### src/rtl/muldiv_seq_ctrl.sv
// Multiply/divide sequencer for the MIPS MDU: owns HI/LO, runs MULTU as
// shift-add and DIVU as restoring divide over WIDTH iterations each.
module muldiv_seq_ctrl #(
  parameter int WIDTH = 32,
  parameter int CNT_W = 6
) (
  input  logic             clk,
  input  logic             reset,
  input  logic             start,
  input  logic [1:0]       op,
  input  logic [WIDTH-1:0] rs_val,
  input  logic [WIDTH-1:0] rt_val,
  input  logic             rd_req,
  output logic             busy,
  output logic             done,
  output logic             stall,
  output logic [WIDTH-1:0] hi_out,
  output logic [WIDTH-1:0] lo_out
);

  typedef enum logic [1:0] {
    S_IDLE = 2'b00,
    S_MUL  = 2'b01,
    S_DIV  = 2'b10
  } state_t;

  localparam logic [1:0] OP_MULTU = 2'b00;
  localparam logic [1:0] OP_DIVU  = 2'b01;
  localparam logic [1:0] OP_MTHI  = 2'b10;
  localparam logic [1:0] OP_MTLO  = 2'b11;

  state_t           state;
  state_t           state_next;
  logic [CNT_W-1:0] count;
  logic [WIDTH-1:0] mcand;
  logic [WIDTH-1:0] p_hi;
  logic [WIDTH-1:0] p_lo;
  logic [WIDTH-1:0] divisor;
  logic [WIDTH-1:0] rem;
  logic [WIDTH-1:0] quo;

  logic             last;
  logic [WIDTH:0]   mul_sum;
  logic [WIDTH-1:0] mul_hi_next;
  logic [WIDTH-1:0] mul_lo_next;
  logic [WIDTH:0]   rem_shift;
  logic             no_borrow;
  logic [WIDTH-1:0] trial;
  logic [WIDTH-1:0] rem_next;
  logic [WIDTH-1:0] quo_next;

  // One shift-add and one restoring-divide iteration, computed from current state.
  always_comb begin
    mul_sum     = {1'b0, p_hi} + (p_lo[0] ? {1'b0, mcand} : {(WIDTH+1){1'b0}});
    mul_hi_next = mul_sum[WIDTH:1];
    mul_lo_next = {mul_sum[0], p_lo[WIDTH-1:1]};
    rem_shift   = {rem, quo[WIDTH-1]};
    // The remainder after a successful subtract is below the divisor, so WIDTH bits hold it.
    no_borrow   = (rem_shift >= {1'b0, divisor});
    trial       = rem_shift[WIDTH-1:0] - divisor;
    if (no_borrow) begin
      rem_next = trial;
      quo_next = {quo[WIDTH-2:0], 1'b1};
    end else begin
      rem_next = rem_shift[WIDTH-1:0];
      quo_next = {quo[WIDTH-2:0], 1'b0};
    end
    last = (count == CNT_W'(WIDTH - 1));
  end

  // Next-state selection; a start is only honoured from IDLE.
  always_comb begin
    state_next = state;
    case (state)
      S_IDLE: begin
        if (start && (op == OP_MULTU)) begin
          state_next = S_MUL;
        end else if (start && (op == OP_DIVU)) begin
          state_next = S_DIV;
        end else begin
          state_next = S_IDLE;
        end
      end
      S_MUL: begin
        if (last) begin
          state_next = S_IDLE;
        end else begin
          state_next = S_MUL;
        end
      end
      S_DIV: begin
        if (last) begin
          state_next = S_IDLE;
        end else begin
          state_next = S_DIV;
        end
      end
      default: state_next = S_IDLE;
    endcase
  end

  // State register.
  always_ff @(posedge clk) begin
    if (reset) begin
      state <= S_IDLE;
    end else begin
      state <= state_next;
    end
  end

  // Working registers, HI/LO and the done pulse.
  always_ff @(posedge clk) begin
    if (reset) begin
      count   <= {CNT_W{1'b0}};
      mcand   <= {WIDTH{1'b0}};
      p_hi    <= {WIDTH{1'b0}};
      p_lo    <= {WIDTH{1'b0}};
      divisor <= {WIDTH{1'b0}};
      rem     <= {WIDTH{1'b0}};
      quo     <= {WIDTH{1'b0}};
      hi_out  <= {WIDTH{1'b0}};
      lo_out  <= {WIDTH{1'b0}};
      done    <= 1'b0;
    end else begin
      done <= 1'b0;
      case (state)
        S_IDLE: begin
          if (start) begin
            case (op)
              OP_MULTU: begin
                mcand <= rs_val;
                p_hi  <= {WIDTH{1'b0}};
                p_lo  <= rt_val;
                count <= {CNT_W{1'b0}};
              end
              OP_DIVU: begin
                divisor <= rt_val;
                rem     <= {WIDTH{1'b0}};
                quo     <= rs_val;
                count   <= {CNT_W{1'b0}};
              end
              OP_MTHI: hi_out <= rs_val;
              OP_MTLO: lo_out <= rs_val;
              default: ;
            endcase
          end
        end
        S_MUL: begin
          p_hi  <= mul_hi_next;
          p_lo  <= mul_lo_next;
          count <= count + {{(CNT_W-1){1'b0}}, 1'b1};
          if (last) begin
            hi_out <= mul_hi_next;
            lo_out <= mul_lo_next;
            done   <= 1'b1;
          end
        end
        S_DIV: begin
          rem   <= rem_next;
          quo   <= quo_next;
          count <= count + {{(CNT_W-1){1'b0}}, 1'b1};
          if (last) begin
            hi_out <= rem_next;
            lo_out <= quo_next;
            done   <= 1'b1;
          end
        end
        default: ;
      endcase
    end
  end

  assign busy  = (state != S_IDLE);
  assign stall = rd_req & busy;

endmodule

### config.mk
export PLATFORM = asap7
export DESIGN_NAME = muldiv_seq_ctrl
export DESIGN_NICKNAME = d
export VERILOG_FILES = /design/src/rtl/muldiv_seq_ctrl.sv
export SDC_FILE = /design/constraint.sdc
export NUM_CORES = 1
export LEC_CHECK = 0
export BUFFER_PORTS_ARGS = -buffer_cell BUFx2_ASAP7_75t_R
export CORE_ASPECT_RATIO = 0.7
export CORE_MARGIN = 1.2
export CORE_UTILIZATION = 40
export CORNER = TC
export CTS_BUF_LIST = BUFx8_ASAP7_75t_R BUFx16f_ASAP7_75t_R
export DETAILED_ROUTE_END_ITERATION = 8
export PLACE_DENSITY_LB_ADDON = 0.15
export RECOVER_POWER = 25
export SLEW_MARGIN = 10
export SYNTH_ARGS = -nofsm -noshare
export SYNTH_HDL_FRONTEND = slang
export SYNTH_SLANG_ARGS = --single-unit
export TNS_END_PERCENT = 5
### constraint.sdc
# times in ps, capacitances in fF
create_clock -name clk -period 600 [get_ports clk]
set_input_delay 30 -clock clk [delete_from_list [all_inputs] [get_ports clk]]
set_output_delay 30 -clock clk [all_outputs]
set_load 1 [all_outputs]
# [After elaboration in Yosys (flattened, before gate mapping)]
# Index checks and enable logic that the tools add are counted.
[totals] input_bits=70 ff_bits=265 word_cells=84 out_inout_bits=67
[op_classes] n_eq_ne=14 n_lt_le_gt_ge=1 reduce_logical=19 n_mux=34 n_addsub=3 bitwise_logic=2
[op_table] cell="$mux 32" count=18
[op_table] cell="$pmux 32 s2" count=4
[op_table] cell="$pmux 32 s3" count=2
[op_table] cell="$add 32x32->33" count=1
[op_table] cell="$ge 33x32->1" count=1
[op_table] cell="$sub 32x32->32" count=1
[op_table] cell="$reduce_and 3->1" count=5
[op_table] cell="$mux 6" count=2
[op_table] cell="$ne 2x2->1 const B" count=6
[op_table] cell="$pmux 6 s2" count=1
[op_table] cell="$reduce_and 5->1" count=2
[op_table] cell="$reduce_bool 2->1" count=4
[op_table] cell="$add 6x1->6 const B" count=1
[op_table] cell="$eq 2x2->1 const B" count=3
[op_table] cell="$eq 6x5->1 const B" count=1
[op_table] cell="$mux 2" count=3
[op_table] cell="$pmux 2 s3" count=1
[op_table] cell="$reduce_or 2->1" count=3
[op_table] cell="$eq 2x1->1 const B" count=2
[op_table] cell="$logic_not 2->1" count=2
[op_table] cell="$ne 2x1->1 const B" count=2
[op_table] cell="$mux 1" count=3
[op_table] cell="$reduce_bool 3->1" count=1
[op_table] cell="$logic_and 1x1->1" count=2
[op_table] cell="2 further kinds" count=2

# [Logic depth before layout (Yosys ltp)]
# Gate-level depths: netlist of run 1.
[depth] ltp_word=5 ltp_mapped=17 ltp_nobuf=12

# [Least setup slack after synthesis of run 1]
# No wires, ideal clock.
[synth_path] path_kind="flip-flop to flip-flop" startpoint="register p_lo[0]" endpoint="register hi_out[31]" arrival_ps=544.1 stages_incl_launch_ff=18 setup_slack_ps=36.1 n_path_buf=5 required_ps=580.1 synth_period_minus_slack_ps=563.9 path_cell_list="DFFHQNx1 BUFx6f BUFx6f BUFx3 BUFx3 BUFx2 OR3x1 FAx1 INVx1 OA21x2 OA21x2 OA211x2 OA211x2 OR4x1 NAND2x1 AND4x1 OA21x2 OA31x2"
[synth_between] elab_chain_len=4
[synth_lines] element="start, declared" line_no="37" text="logic [WIDTH-1:0] p_lo;"
[synth_lines] element="start signal, assigned" line_no="117" text="p_lo <= {WIDTH{1'b0}};"
[synth_lines] element="start signal, assigned" line_no="133" text="p_lo <= rt_val;"
[synth_lines] element="start signal, assigned" line_no="150" text="p_lo <= mul_lo_next;"
[synth_lines] element="$mux 32" line_no="54" text="mul_sum = {1'b0, p_hi} + (p_lo[0] ? {1'b0, mcand} : {(WIDTH+1){1'b0}});"
[synth_lines] element="$add 32x32->33" line_no="54"
[synth_lines] element="$mux 32" line_no="152" text="if (last) begin"
[synth_lines] element="$pmux 32 s3" line_no="126" text="case (state)"
[synth_lines] element="end signal, assigned" line_no="121" text="hi_out <= {WIDTH{1'b0}};"
[synth_lines] element="end signal, assigned" line_no="153" text="hi_out <= mul_hi_next;"
[synth_lines] element="end signal, assigned" line_no="163" text="hi_out <= rem_next;"
[synth_lines] element="end, declared" line_no="17" text="output logic [WIDTH-1:0] hi_out,"
# Every way passes these cells. The select of a mux whose other input is x is not followed.
# A chain may end at the register's enable or synchronous reset.

# [Worst setup path after layout of run 1]
[layout_path] startpoint="register p_lo[0]" endpoint="register hi_out[29]"
# Same word-level chain as after synthesis.

==> results.md, run 1 <==
Synth:
- Of the total synthesized cell area, the portion taken by full adders, half adders and majority gates is 0.0142.
- Counting every net in the synthesized netlist gives 2333.
- The post-synthesis share of cell area spent on and, or, nand and nor gates is 0.226.
- The combined area of all synthesized cells is 278 um2.
- The register area share after synthesis is 0.278.
- Counting flops and latches in the post-synthesis netlist gives 265.
- Of the total synthesized cell area, the portion taken by XOR and XNOR cells is 0.0671.
- Counting every instance in the synthesized netlist gives 2261.
- The number of warnings issued by yosys is 1.
- The most used flip-flop cell after synthesis is DFFHQNx1_ASAP7_75t_R.
- Counting flops with an async set or reset pin after synthesis yields a share of 0.
- The complex-gate fraction of the synthesized area is 0.334.
- The number of different library cells in the post-synthesis netlist is 47.
- The average instance in the mapped netlist occupies 0.123 um2.
- After synthesis, the largest family of logic cells by area is compound AO/OA/AOI/OAI gates.

Timing:
- The actual slew at the worst max-slew pin is 252 ps.
- The peak clock frequency supported by timing is 1940 MHz.
- The count of pins over their slew limit is 0.
- Headroom to the max-slew limit came out at 0.212.
- Setup repair after global routing left no endpoint under its margin.
- Clock skew on the completed layout was measured at 12.8 ps.
- The final number of hold-violating endpoints came to 0.
- The period utilization is 0.860.
- The final critical-path required period is 516 ps.
- After routing, the total negative slack on setup checks comes to 0 ps.
- Setup violations remaining at the end of the flow were counted as 0.

Route:
- The average vias per placed instance is 8.61.
- The violation count after the first detailed-routing iteration is 634.
- The length of the first detailed-routing pass in iterations is 4.
- For this run, design rule violations remaining after detail routing come to 0.
- Across all layers, the routed design uses 22400 vias.
- After detailed routing, the average wire length per cell comes to 3.22 um.
- Once detail routing completed, the nets flagged for antenna violations numbered 0.
- The total detailed-routing wirelength is 8370 um.

Clock network:
- The CTS buffer count is 17.
- The number of clock sinks is 265.
- The clock latency at the later pin of the worst-skew pair is 93 ps.
- The maximum count of clock buffers along a single path is 3.
- The maximum level of the CTS H-tree is 1.
- TritonCTS built the clock tree.
- The root buffer cell chosen for the clock tree is BUFx8_ASAP7_75t_R.
- After clock tree synthesis, the clock-pin slew on the worst setup and hold paths is 18 ps.

Critical path:
- The data arrival at the endpoint of the critical path is 598 ps.
- The largest fanout on the critical path is 46.
- The worst setup path is launched from a flip-flop.
- The startpoint identified for the worst register-to-register timing path is p_lo[0].
- The most critical setup path has its startpoint at p_lo[0].
- The data required time of the worst path is 682 ps.
- The element type at the critical path end is a flip-flop.
- The critical path is of the reg -> reg type.

Die:
- The placeable core region is 687 um2.
- The die covers 829 um2.
- 137 I/O pins were placed.
- After floorplanning, the core was divided into 81 placement rows.
- The die is 33.9 um wide.
- The effective utilization at floorplan is 0.404.
- The die is 24.4 um tall.

Run status:
- The run finished with clean final reports.

Global routing:
- In this run the most used layer during global routing was M2.
- In the global route stage, overall resource usage came out at 0.117.
- The M3 routing resource usage after global routing is 0.214.
- Global routing finished with a remaining overflow of 0.
- The first global-routing pass estimated 11900 um of wire.
- The global routing M4 resource utilization is 0.0318.
- The number of global-route vias before repair came to 19000.
- The largest net degree at the start of global routing is 92.
- In the global route stage, M2 resource usage came out at 0.312.

Power:
- The maximum vdd drop is 2.45 mV.
- The analysis attributes to cell leakage a power of 288 nW.
- The total power after layout is 1.49 mW.
- For this design the ratio of total power to cell area is 4990 mW/mm2.

Placement:
- The post-DP HPWL is 6190 um.
- The placed instance area is 283 um2.
- Routability-driven placement finished with a final weighted congestion of 0.615.
- The count of buffers added on input and output ports is 136.

Job:
- The number of violations of the max-capacitance limit is 0.

Layout:
- The number of antenna diodes is 0.
- The area growth from synthesis to layout is 7.40%.
- After routing the design area is 298 um2.
- The ratio of cells with drive above 1 in the final layout is 0.433.
- Once layout is complete, the utilization of the core stands at 0.434.
- Counting the fill cells in the layout gives 3498.
- At the end of the flow, the number of nets in the layout was 2457.

Min path:
- The path class of the tightest hold or removal check is in -> reg.
- In this run the most critical hold path is launched from rs_val[11].
cells in the final DEF (no fill, tap or decap), types with 10 or more instances in the layout:
master,synthesis,final
BUFx3_ASAP7_75t_R,14,19
AOI21x1_ASAP7_75t_R,46,46
OR3x1_ASAP7_75t_R,57,57
NAND2x1_ASAP7_75t_R,197,197
BUFx2_ASAP7_75t_R,149,253
NOR3x1_ASAP7_75t_R,12,12
AOI211x1_ASAP7_75t_R,39,39
OR4x1_ASAP7_75t_R,14,14
AOI221x1_ASAP7_75t_R,19,19
AO22x1_ASAP7_75t_R,12,12
XNOR2x2_ASAP7_75t_R,75,75
OA211x2_ASAP7_75t_R,234,234
AND3x1_ASAP7_75t_R,56,56
MAJx2_ASAP7_75t_R,27,27
DFFHQNx1_ASAP7_75t_R,265,262
AND2x2_ASAP7_75t_R,111,111
AO21x1_ASAP7_75t_R,172,172
OR2x2_ASAP7_75t_R,75,75
AND4x1_ASAP7_75t_R,17,17
BUFx16f_ASAP7_75t_R,0,15
AO221x1_ASAP7_75t_R,23,23
OA31x2_ASAP7_75t_R,10,10
OAI21x1_ASAP7_75t_R,42,42
NOR2x1_ASAP7_75t_R,145,145
OA21x2_ASAP7_75t_R,140,140
XOR2x2_ASAP7_75t_R,27,27
INVx1_ASAP7_75t_R,185,184
XNOR2x1_ASAP7_75t_R,11,11
AO32x1_ASAP7_75t_R,30,30
Yosys cell counts, types with 2 or more instances:
cell / number / share of area
OA21x2_ASAP7_75t_R: 140 / 0.051
AOI22x1_ASAP7_75t_R: 2 / 0.0010
AO21x1_ASAP7_75t_R: 172 / 0.054
NOR2x1_ASAP7_75t_R: 145 / 0.046
OA211x2_ASAP7_75t_R: 234 / 0.098
AOI221x1_ASAP7_75t_R: 19 / 0.014
BUFx4f_ASAP7_75t_R: 3 / 0.0013
OR2x2_ASAP7_75t_R: 75 / 0.024
AND5x1_ASAP7_75t_R: 2 / 0.00084
XOR2x1_ASAP7_75t_R: 2 / 0.0013
OA31x2_ASAP7_75t_R: 10 / 0.0079
AOI211x1_ASAP7_75t_R: 39 / 0.025
AO22x1_ASAP7_75t_R: 12 / 0.0057
FAx1_ASAP7_75t_R: 2 / 0.0015
INVx2_ASAP7_75t_R: 4 / 0.00084
AO32x1_ASAP7_75t_R: 30 / 0.013
AOI21x1_ASAP7_75t_R: 46 / 0.019
OAI21x1_ASAP7_75t_R: 42 / 0.018
NAND3x1_ASAP7_75t_R: 6 / 0.0035
MAJx2_ASAP7_75t_R: 27 / 0.013
OA22x2_ASAP7_75t_R: 2 / 0.0010
OAI22x1_ASAP7_75t_R: 4 / 0.0021
AO31x2_ASAP7_75t_R: 7 / 0.0059
NOR3x1_ASAP7_75t_R: 12 / 0.0069
AO221x1_ASAP7_75t_R: 23 / 0.012
OR3x1_ASAP7_75t_R: 57 / 0.018
DFFHQNx1_ASAP7_75t_R: 265 / 0.28
XNOR2x2_ASAP7_75t_R: 75 / 0.043
BUFx3_ASAP7_75t_R: 14 / 0.0044
BUFx6f_ASAP7_75t_R: 9 / 0.0047
AND2x2_ASAP7_75t_R: 111 / 0.035
BUFx2_ASAP7_75t_R: 149 / 0.039
AND3x1_ASAP7_75t_R: 56 / 0.018
XOR2x2_ASAP7_75t_R: 27 / 0.016
INVx1_ASAP7_75t_R: 185 / 0.029
AND4x1_ASAP7_75t_R: 17 / 0.0062
OR5x1_ASAP7_75t_R: 3 / 0.0013
OR4x1_ASAP7_75t_R: 14 / 0.0051
AO211x2_ASAP7_75t_R: 5 / 0.0042
XNOR2x1_ASAP7_75t_R: 11 / 0.0069
NAND2x1_ASAP7_75t_R: 197 / 0.062
layout make-up:
cell class                 count  area, um2  share of cell area
clock buffer                  22       6.04              0.0202
tap                          203       5.92              0.0198
sequential                   265       77.3               0.259
clock inverter                 8      0.714             0.00240
inverter                     190       8.46              0.0283
timing repair buffer         281       21.8              0.0730
multi-input combinational   1630        178               0.597
repair_timing:
action	CTS	global route
hold buffers	110	3
gates resized for setup	0	0
setup buffers	0	0
hold endpoints to repair	106	3
metrics by stage:
| stage | worst slack (ps) | hold slack, ps | instances |
|---|---|---|---|
| after global routing | 75.6 | 0.241 | 2599 |
| after CTS | 96.1 | 0.00670 | 2596 |
| after global placement | 95.4 | 58.9 | 2456 |
| after floorplan | 36.1 | 45.9 | 2261 |
| final | 83.7 | 2.31 | 2599 |
| after detailed placement | 94.3 | 60.2 | 2456 |
kinds of logic after synthesis:
family,count (synthesis)
AO/OA/AOI/OAI,790
XOR/XNOR,115
adder cells (fa/ha/maj),29
buffers and inverters,366
flip-flops,265
AND/OR/NAND/NOR,696
registers in the layout, indices dropped and copies added (netlist names):
register and flops:
lo_out 32, done 1, count 6, quo 32
hi_out 32, p_hi 32, rem 32, p_lo 32
divisor 32, mcand 32, state 2
where the power goes:
part,switching (mW),total (mW),internal [mW]
clock network,0.205,0.422,0.217
registers,0.0357,0.599,0.564
logic,0.250,0.466,0.215
total,0.491,1.49,0.996
worst max-delay path, cell delays in order (launching register included):
cell and delay, ps:
DFFHQNx3_ASAP7_75t_R 102, BUFx6f_ASAP7_75t_R 56, BUFx6f_ASAP7_75t_R 45, OA21x2_ASAP7_75t_R 38
OR4x1_ASAP7_75t_R 48, OR2x2_ASAP7_75t_R 31, OR2x2_ASAP7_75t_R 23, OA22x2_ASAP7_75t_R 28
OA21x2_ASAP7_75t_R 21, AO221x1_ASAP7_75t_R 33, OR3x1_ASAP7_75t_R 32, OA31x2_ASAP7_75t_R 25
layer usage:
layer,up-vias,part of all wire,routed length [um]
M7,-,0,0
M6,0,0,0
M5,0,0.018,147
M4,123,0.12,1010
M3,1507,0.43,3640
M2,12600,0.43,3570
M1,8140,-,-
worst paths after layout:
kind           endpoint  slack [ps]  cells after the start
max          hi_out[29]          84                     11
min           mcand[11]           2                      3
max reg2reg  hi_out[29]          84                     11
min reg2reg  hi_out[14]          60                      1
Power figures use the tool's default switching activity.
==> inputs of run 2 (changes only) <==
--- a/config.mk
+++ b/config.mk
@@ -6,6 +6,8 @@
 export NUM_CORES = 1
 export LEC_CHECK = 0
 export BUFFER_PORTS_ARGS = -buffer_cell BUFx2_ASAP7_75t_R
+export CELL_PAD_IN_SITES_DETAIL_PLACEMENT = 1
+export CELL_PAD_IN_SITES_GLOBAL_PLACEMENT = 1
 export CORE_ASPECT_RATIO = 0.7
 export CORE_MARGIN = 1.2
 export CORE_UTILIZATION = 40
==> run 2 against run 1 <==
  * Die area unchanged
  * Critical path depth up 2
  * Critical path type unchanged
  * Worst hold slack better by 2.1 ps
  * Wire length up 3.7%
  * Maximum frequency up 2.1%
  * Power down 0.89%
  * Highest routed layer unchanged
  * First-iteration DRC count down 12%
  * Register-to-register slack better by 11 ps
  * Largest power group unchanged
  * Clock skew down 3.2 ps
==> results.md, run 2 (synthesis results as in run 1) <==
Clock network:
- The CTS buffer count is 17.
- Gates resized during post-CTS repair numbered 0.
- The clock latency at the later pin of the worst-skew pair is 90 ps.
- The root buffer cell chosen for the clock tree is BUFx8_ASAP7_75t_R.
- The maximum level of the CTS H-tree is 1.
- After clock tree synthesis, the clock-pin slew on the worst setup and hold paths is 18 ps.
- The maximum count of clock buffers along a single path is 3.
- The number of clock sinks is 265.
- The TritonCTS clock tree is done.
- The number of buffers added for setup after CTS is 0.

Critical path:
- The cell type of the slowest stage on the worst timing path is DFFHQNx3_ASAP7_75t_R.
- By startpoint and endpoint, the worst setup path is classified as reg -> reg.
- The data arrival at the endpoint of the critical path is 579 ps.
- The largest fanout on the critical path is 20.
- STA classifies the critical path startpoint as a flip-flop.
- The critical path goes through BUFx3 -> OR2x2 -> FAx1 -> INVx1 -> OA21x2 -> OA21x2 -> OA211x2 -> OA211x2 -> OR4x1 -> NAND2x1 -> AND5x1 -> OR4x1 -> OA21x2.
- The worst register-to-register path begins at p_lo[0].
- The setup check on the worst reg-to-reg path leaves a slack of 95 ps.
- Data on the critical path is required at its endpoint by 673 ps.
- The cell seen most often among critical-path stages is OA21x2_ASAP7_75t_R.
- The element type at the critical path end is a flip-flop.
- The cell count along the critical path is 13.
- The critical path contains buffers and inverters numbering 2 combined.
- The critical path starts at p_lo[0].
- On the critical path the largest part of the delay comes from simple AND/OR/NAND/NOR gates.
- For this run, the slowest stage of the critical path takes 74 ps.
- The critical register-to-register path endpoint is hi_out[27].
- The number of cells on the worst reg-to-reg path is 13.
- The most critical setup path has its endpoint at hi_out[27].

Placement:
- The routability congestion estimate is 0.589.
- The quantity of I/O buffers inserted on ports is 136.
- The post-DP HPWL is 6450 um.

Power:
- Dividing total power by cell area gives a power density of 4950 mW/mm2.
- The standby leakage power is 286 nW.
- The clock network power share is 0.278.
- The internal power of the cells is 0.984 mW.
- Of the total power, registers draw 0.406.
- The total power after layout is 1.47 mW.
- The combinational share of power is 0.316.
- In this run the power spent charging and discharging nets is 0.490 mW.
- Of the total power, the share spent switching nets is 0.333.
- The maximum vdd drop is 2.14 mV.

Timing:
- The count of pins over their slew limit came to 0.
- The worst pin sits at a relative slew slack of 0.202.
- Derived from the worst setup path, the maximum achievable clock frequency is 1980 MHz.
- Setup repair after global routing left no endpoint under its margin.
- The aggregate negative setup slack is 0 ps.
- Setup violations remaining at the end of the flow were counted as 0.
- In the finished design, the share of the clock period the worst path needs comes to 0.842.
- Clock skew on the completed layout was measured at 9.57 ps.
- The actual slew at the worst max-slew pin is 255 ps.
- The worst path in the final design needs a cycle of 505 ps, including I/O delays and setup.
- The final number of hold-violating endpoints is 0.

Die:
- For this configuration, the core starts out at a cell density of 0.404.
- The die span in x is 33.9 um.
- Measured along the y axis, the die boundary spans 24.4 um.
- The region available for standard cell placement spans 687 um2.
- The number of rows created at floorplan is 81.
- The die covers 829 um2.
- For this design the top-level I/O count stands at 137.

Route:
- The detailed-route via count is 22500.
- The routed length per placed instance is 3.34 um.
- The average vias per placed instance is 8.65.
- The number of routed nets with antenna violations is 0.
- The violation count after the first detailed-routing iteration is 555.
- The length of the first detailed-routing pass in iterations is 4.
- For this run, design rule violations remaining after detail routing come to 0.
- After detailed routing, the M3 layer carries 3860 um of wire.
- Wire segments on M4 add up to 830 um in the final route.
- For this block, wires on M2 add up to 3850 um.
- The total detailed-routing wirelength is 8680 um.

Layout:
- The area growth from synthesis to layout is 7.14%.
- For this run, the post-layout net count is 2458.
- The multi-input combinational cells in the finished layout cover a total of 178 um2.
- The library cells used most frequently in the layout, excluding fill and tap cells, are 262 x DFFHQNx1_ASAP7_75t_R, 252 x BUFx2_ASAP7_75t_R, 234 x OA211x2_ASAP7_75t_R.
- The library cell used most frequently in the layout, excluding fill and tap cells, is DFFHQNx1_ASAP7_75t_R.
- The utilization of the core after routing is 0.433.
- The number of fillers in the final layout is 4395.
- The number of antenna diodes is 0.
- Of the cells placed in the final design, the portion with a size suffix greater than 1 is 0.432.
- The sequential cell area in the final layout is 77.3 um2.

Global routing:
- The largest net degree at the start of global routing is 80.
- Across every metal layer, demand over resource in global routing totals 0.121.
- The total overflow left after global routing is 0.
- The wire length of the first global-routing pass is 12400 um.
- The number of global-route vias before repair is 19900.

Run status:
- The flow ran to the end, and the final reports show no timing, DRC or antenna violations.

Min path:
- The min-delay analysis places its worst path in the category in -> reg.

Job:
- The number of violations of the max-capacitance limit is 0.
run 2: final cells by class:
class | count | share of cell area
clock inverters | 9 | 0.00240
flip-flops and latches | 265 | 0.260
inverters | 190 | 0.0284
repair buffers | 282 | 0.0719
clock buffers | 20 | 0.0191
well taps | 203 | 0.0199
multi-input cells | 1630 | 0.598
run 2: per-layer routing:
metal | part of all wire | GRT usage | vias up
M5 | 0.017 | 0.0127 | 0
M3 | 0.44 | 0.227 | 1240
M6 | 0 | 0 | 0
M1 | - | - | 8137
M4 | 0.096 | 0.0281 | 138
M7 | 0 | 0 | -
M2 | 0.44 | 0.321 | 13000
run 2: what timing repair did:
item,4_1_cts,5_1_grt
hold endpoints to repair,115,3
hold buffers,111,3
endpoints found under the setup margin,0,0
run 2: power groups by stage:
stage               Clock [mW]  Sequential, mW  Combinational [mW]
global route             0.429           0.600               0.484
floorplan                    0           0.605               0.398
CTS                      0.414           0.600               0.463
finish                   0.410           0.599               0.465
detailed placement           0           0.617               0.449
global placement             0           0.616               0.446
run 2: worst min path at each step:
stage	from	to	slack, ps	cells after the start
5_1_grt	rt_val[4]	p_lo[4]	0.6	5
2_1_floorplan	rs_val[16]	hi_out[16]	46	2
4_1_cts	rs_val[13]	mcand[13]	0.07	3
6_report	rs_val[16]	mcand[16]	4	3
3_5_place_dp	hi_out[14]	hi_out[14]	59	1
3_3_place_gp	hi_out[14]	hi_out[14]	59	1
run 2: stage by stage:
stage	hold slack, ps	cells	setup WS [ps]	instance area, um2
2_1_floorplan	45.9	2261	36.1	278
3_3_place_gp	59.1	2456	105	283
3_5_place_dp	58.5	2456	101	283
4_1_cts	0.0659	2596	94.4	297
5_1_grt	0.640	2599	77.2	298
6_report	4.37	2599	94.5	298
run 2: worst reg2reg max path: stages (launching register included):
cell and delay (ps):
DFFHQNx3_ASAP7_75t_R 74, BUFx3_ASAP7_75t_R 44, OR2x2_ASAP7_75t_R 37, FAx1_ASAP7_75t_R 28, INVx1_ASAP7_75t_R 23, OA21x2_ASAP7_75t_R 29, OA21x2_ASAP7_75t_R 26, OA211x2_ASAP7_75t_R 36
OA211x2_ASAP7_75t_R 35, OR4x1_ASAP7_75t_R 47, NAND2x1_ASAP7_75t_R 25, AND5x1_ASAP7_75t_R 46, OR4x1_ASAP7_75t_R 19, OA21x2_ASAP7_75t_R 20
==> inputs of run 3 (changes only) <==
==> constraint.sdc (replaced) <==
# times in ps, capacitances in fF
create_clock -name clk -period 423 [get_ports clk]
set_input_delay 21.15 -clock clk [delete_from_list [all_inputs] [get_ports clk]]
set_output_delay 21.15 -clock clk [all_outputs]
set_load 1 [all_outputs]
==> run 3 against run 2 <==
  * The flow now finishes with violations (negative setup slack)
  * Sequential share of layout area fell by 1.5 points
  * Maximum frequency rose by 8.9%
  * First-iteration DRC count fell by 5.8%
  * Sequential power rose by 40%
  * Power rose by 49%
  * Non-clock buffer count rose by 187
  * Clock power rose by 48%
  * Global-route usage rose by 0.89 points
  * Worst hold slack got worse by 0.53 ps
  * Die area did not move
  * Flip-flop and latch count did not move
  * Clock skew rose by 1.2 ps
==> results.md, run 3 (synthesis results as in run 1) <==
Critical path:
- The type of the setup path with the least slack is reg -> reg.
- Data on the critical path arrives at its endpoint at 545 ps.
- Among the stages of the critical path, the cell type that occurs most often is OA21x2_ASAP7_75t_R.
- The cell type of the slowest stage on the worst timing path is DFFHQNx3_ASAP7_75t_R.
- The largest fanout on the critical path is 4.
- The signal on the critical path passes through OR3x1 -> FAx1 -> INVx1 -> OA21x2 -> OA21x2 -> OA211x2 -> OA211x2 -> OR4x1 -> AND2x2 -> XNOR2x1 -> AO221x1 -> OA21x2.
- The largest stage delay on the critical path is 76 ps.
- STA puts the critical path data required time at 504 ps.
- The element type at the critical path start is a flip-flop.
- The element type at the critical path end is a flip-flop.

Layout:
- For this run, the share of the core covered by cells in the final layout is 0.459.
- The ratio of cells with drive above 1 in the final layout is 0.477.
- The top cell types in the final layout, fill and taps aside, are 283 x BUFx2_ASAP7_75t_R, 261 x DFFHQNx1_ASAP7_75t_R, 234 x OA211x2_ASAP7_75t_R.
- The area taken by multi-input logic gates is 178 um2.
- The net count of the finished layout is 2645.
- In the final layout, flip-flops and latches occupy 77.4 um2.
- The number of antenna diodes is 0.
- From synthesis to final layout, the design area changed by 13.6%.
- The number of fillers in the final layout is 4515.
- Leaving out fill and tap cells, the most frequent cell in the layout is BUFx2_ASAP7_75t_R.
- The final standard cell area without fillers is 316 um2.

Timing:
- Across all setup checks in the final design, the least slack found is -41.2 ps.
- The actual slew at the worst max-slew pin is 220 ps.
- Measured against its own limit, the worst slew margin works out to 0.313.
- For the final database, setup skew stands at 10.8 ps.
- The final number of hold-violating endpoints is 0.
- Setup violations remaining at the end of the flow were counted as 59.
- For the finished layout, the period the worst path requires is 464 ps.
- Final hold analysis gives a worst-case slack of 3.83 ps.
- The count of pins over their slew limit came to 0.
- Setup repair after global routing could not meet its margin everywhere.
- The period utilization is 1.10.
- The aggregate negative setup slack is -1021 ps.
- The peak clock frequency supported by timing is 2150 MHz.

Clock network:
- The clock passes through at most 3 buffers.
- The number of clock buffers added by TritonCTS is 17.
- The clock drives 265 sinks.
- The later pin in the worst-skew pair is clocked with a latency of 93 ps.
- The maximum level of the CTS H-tree is 1.
- The clock root buffer is BUFx8_ASAP7_75t_R.
- The TritonCTS clock tree is done.
- The clock-pin slew of the registers on the worst-case setup and hold paths is 22 ps.

Global routing:
- The number of global-route vias before repair is 20700.
- The first global-routing pass estimated 13200 um of wire.
- The largest net degree at the start of global routing is 66.
- Global routing finished with a remaining overflow of 0.
- For this run, the total global-route usage over all layers was measured as 0.130.

Placement:
- The quantity of I/O buffers inserted on ports is 136.
- The post-DP HPWL is 6870 um.
- At the end of routability-driven placement, the weighted congestion stood at 0.627.
- Once placement finished, the instance area stood at 297 um2.

Die:
- The effective utilization at floorplan is 0.404.
- After floorplanning, the core was divided into 81 placement rows.
- In this run the count of I/O pins placed on the die edge is 137.
- The die span in x is 33.9 um.
- The core region is 687 um2.
- In this run the vertical extent of the chip is 24.4 um.
- The die covers 829 um2.

Job:
- The tool flagged a number of max-cap violations equal to 0.

Route:
- The routed length per placed instance is 3.35 um.
- The detailed router put a total of 4050 um of wire on M2.
- The average vias per placed instance is 8.60.
- The detailed-routed wire length on M3 is 4050 um.
- The count of nets left with antenna violations once routing finished came out at 0.
- The violation count after the first detailed-routing iteration is 523.
- The first detailed-routing pass ran for 4 iterations.
- Wire segments on M4 add up to 1040 um in the final route.
- The total detailed-routing wirelength is 9330 um.
- After detailed routing, the number of remaining DRC violations is 0.
- The uppermost layer routed is M6.
- The routed layout has 24000 vias.

Min path:
- The class of the most critical hold timing path is in -> reg.

Power:
- The maximum vdd drop is 3.48 mV.
- The standby leakage power is 322 nW.
- The total power density per cell area is 6970 mW/mm2.
- The total power after layout is 2.20 mW.

Run status:
- The flow ran to the end, but the final reports show violations.
- The checks that failed: negative setup slack.
-- run 3: cell types whose count changed in the layout (fill, tap and decap cells not counted), sizes merged --
cell	delta
INV	-2
CKINVDC	+1
BUF	+189
-- run 3: path summary, 6_finish.rpt --
| path | startpoint | to | slack, ps | cells after the start |
|---|---|---|---|---|
| worst min register to register | hi_out[14] | hi_out[14] | 59 | 1 |
| worst max register to register | p_lo[0] | hi_out[19] | -41 | 12 |
| worst min-delay path | rt_val[31] | divisor[31] | 4 | 4 |
| worst max-delay path | p_lo[0] | hi_out[19] | -41 | 12 |
-- run 3: metrics by stage --
step,worst slack (ps),cells
finish,-41.2,2787
global route,-49.3,2787
CTS,-40.4,2782
detailed placement,-37.5,2606
global placement,-30.3,2606
floorplan,-93.2,2261
-- run 3: layout make-up --
cell class | instances | share of cell area
Clock buffer | 22 | 0.0191
Clock inverter | 8 | 0.00286
Inverter | 190 | 0.0268
Multi-Input combinational cell | 1630 | 0.564
Sequential cell | 265 | 0.245
Tap cell | 203 | 0.0188
Timing Repair Buffer | 469 | 0.123
-- run 3: routing by layer --
metal  vias to the layer above  track usage
M1                        8516            -
M2                       13700        0.347
M3                        1584        0.238
M4                         150       0.0343
M5                           3       0.0151
M6                           0            0
M7                           -            0
-- run 3: worst max-delay path, delay by kind of cell (launching register included) --
family | cells | cell delay, ps
and+or+nand+nor | 3 | 121
AOI/OAI and AO/OA | 6 | 179
xor gates and xnor gates | 1 | 24
adders and majority gates | 1 | 31
buffers and inverters | 1 | 21
DFF | 1 | 76
-- run 3: where the power goes --
group	switching, mW	internal [mW]
clock network	0.297	0.308
logic	0.391	0.364
registers	0.0399	0.799
-- run 3: what timing repair did --
item / in CTS / in global routing
setup buffers: 2 / 1
pin swaps: 8 / 17
hold buffers: 144 / 4
endpoints found under the hold margin: 161 / 4
endpoints found under the setup margin: 64 / 102
resized for setup: 4 / 11
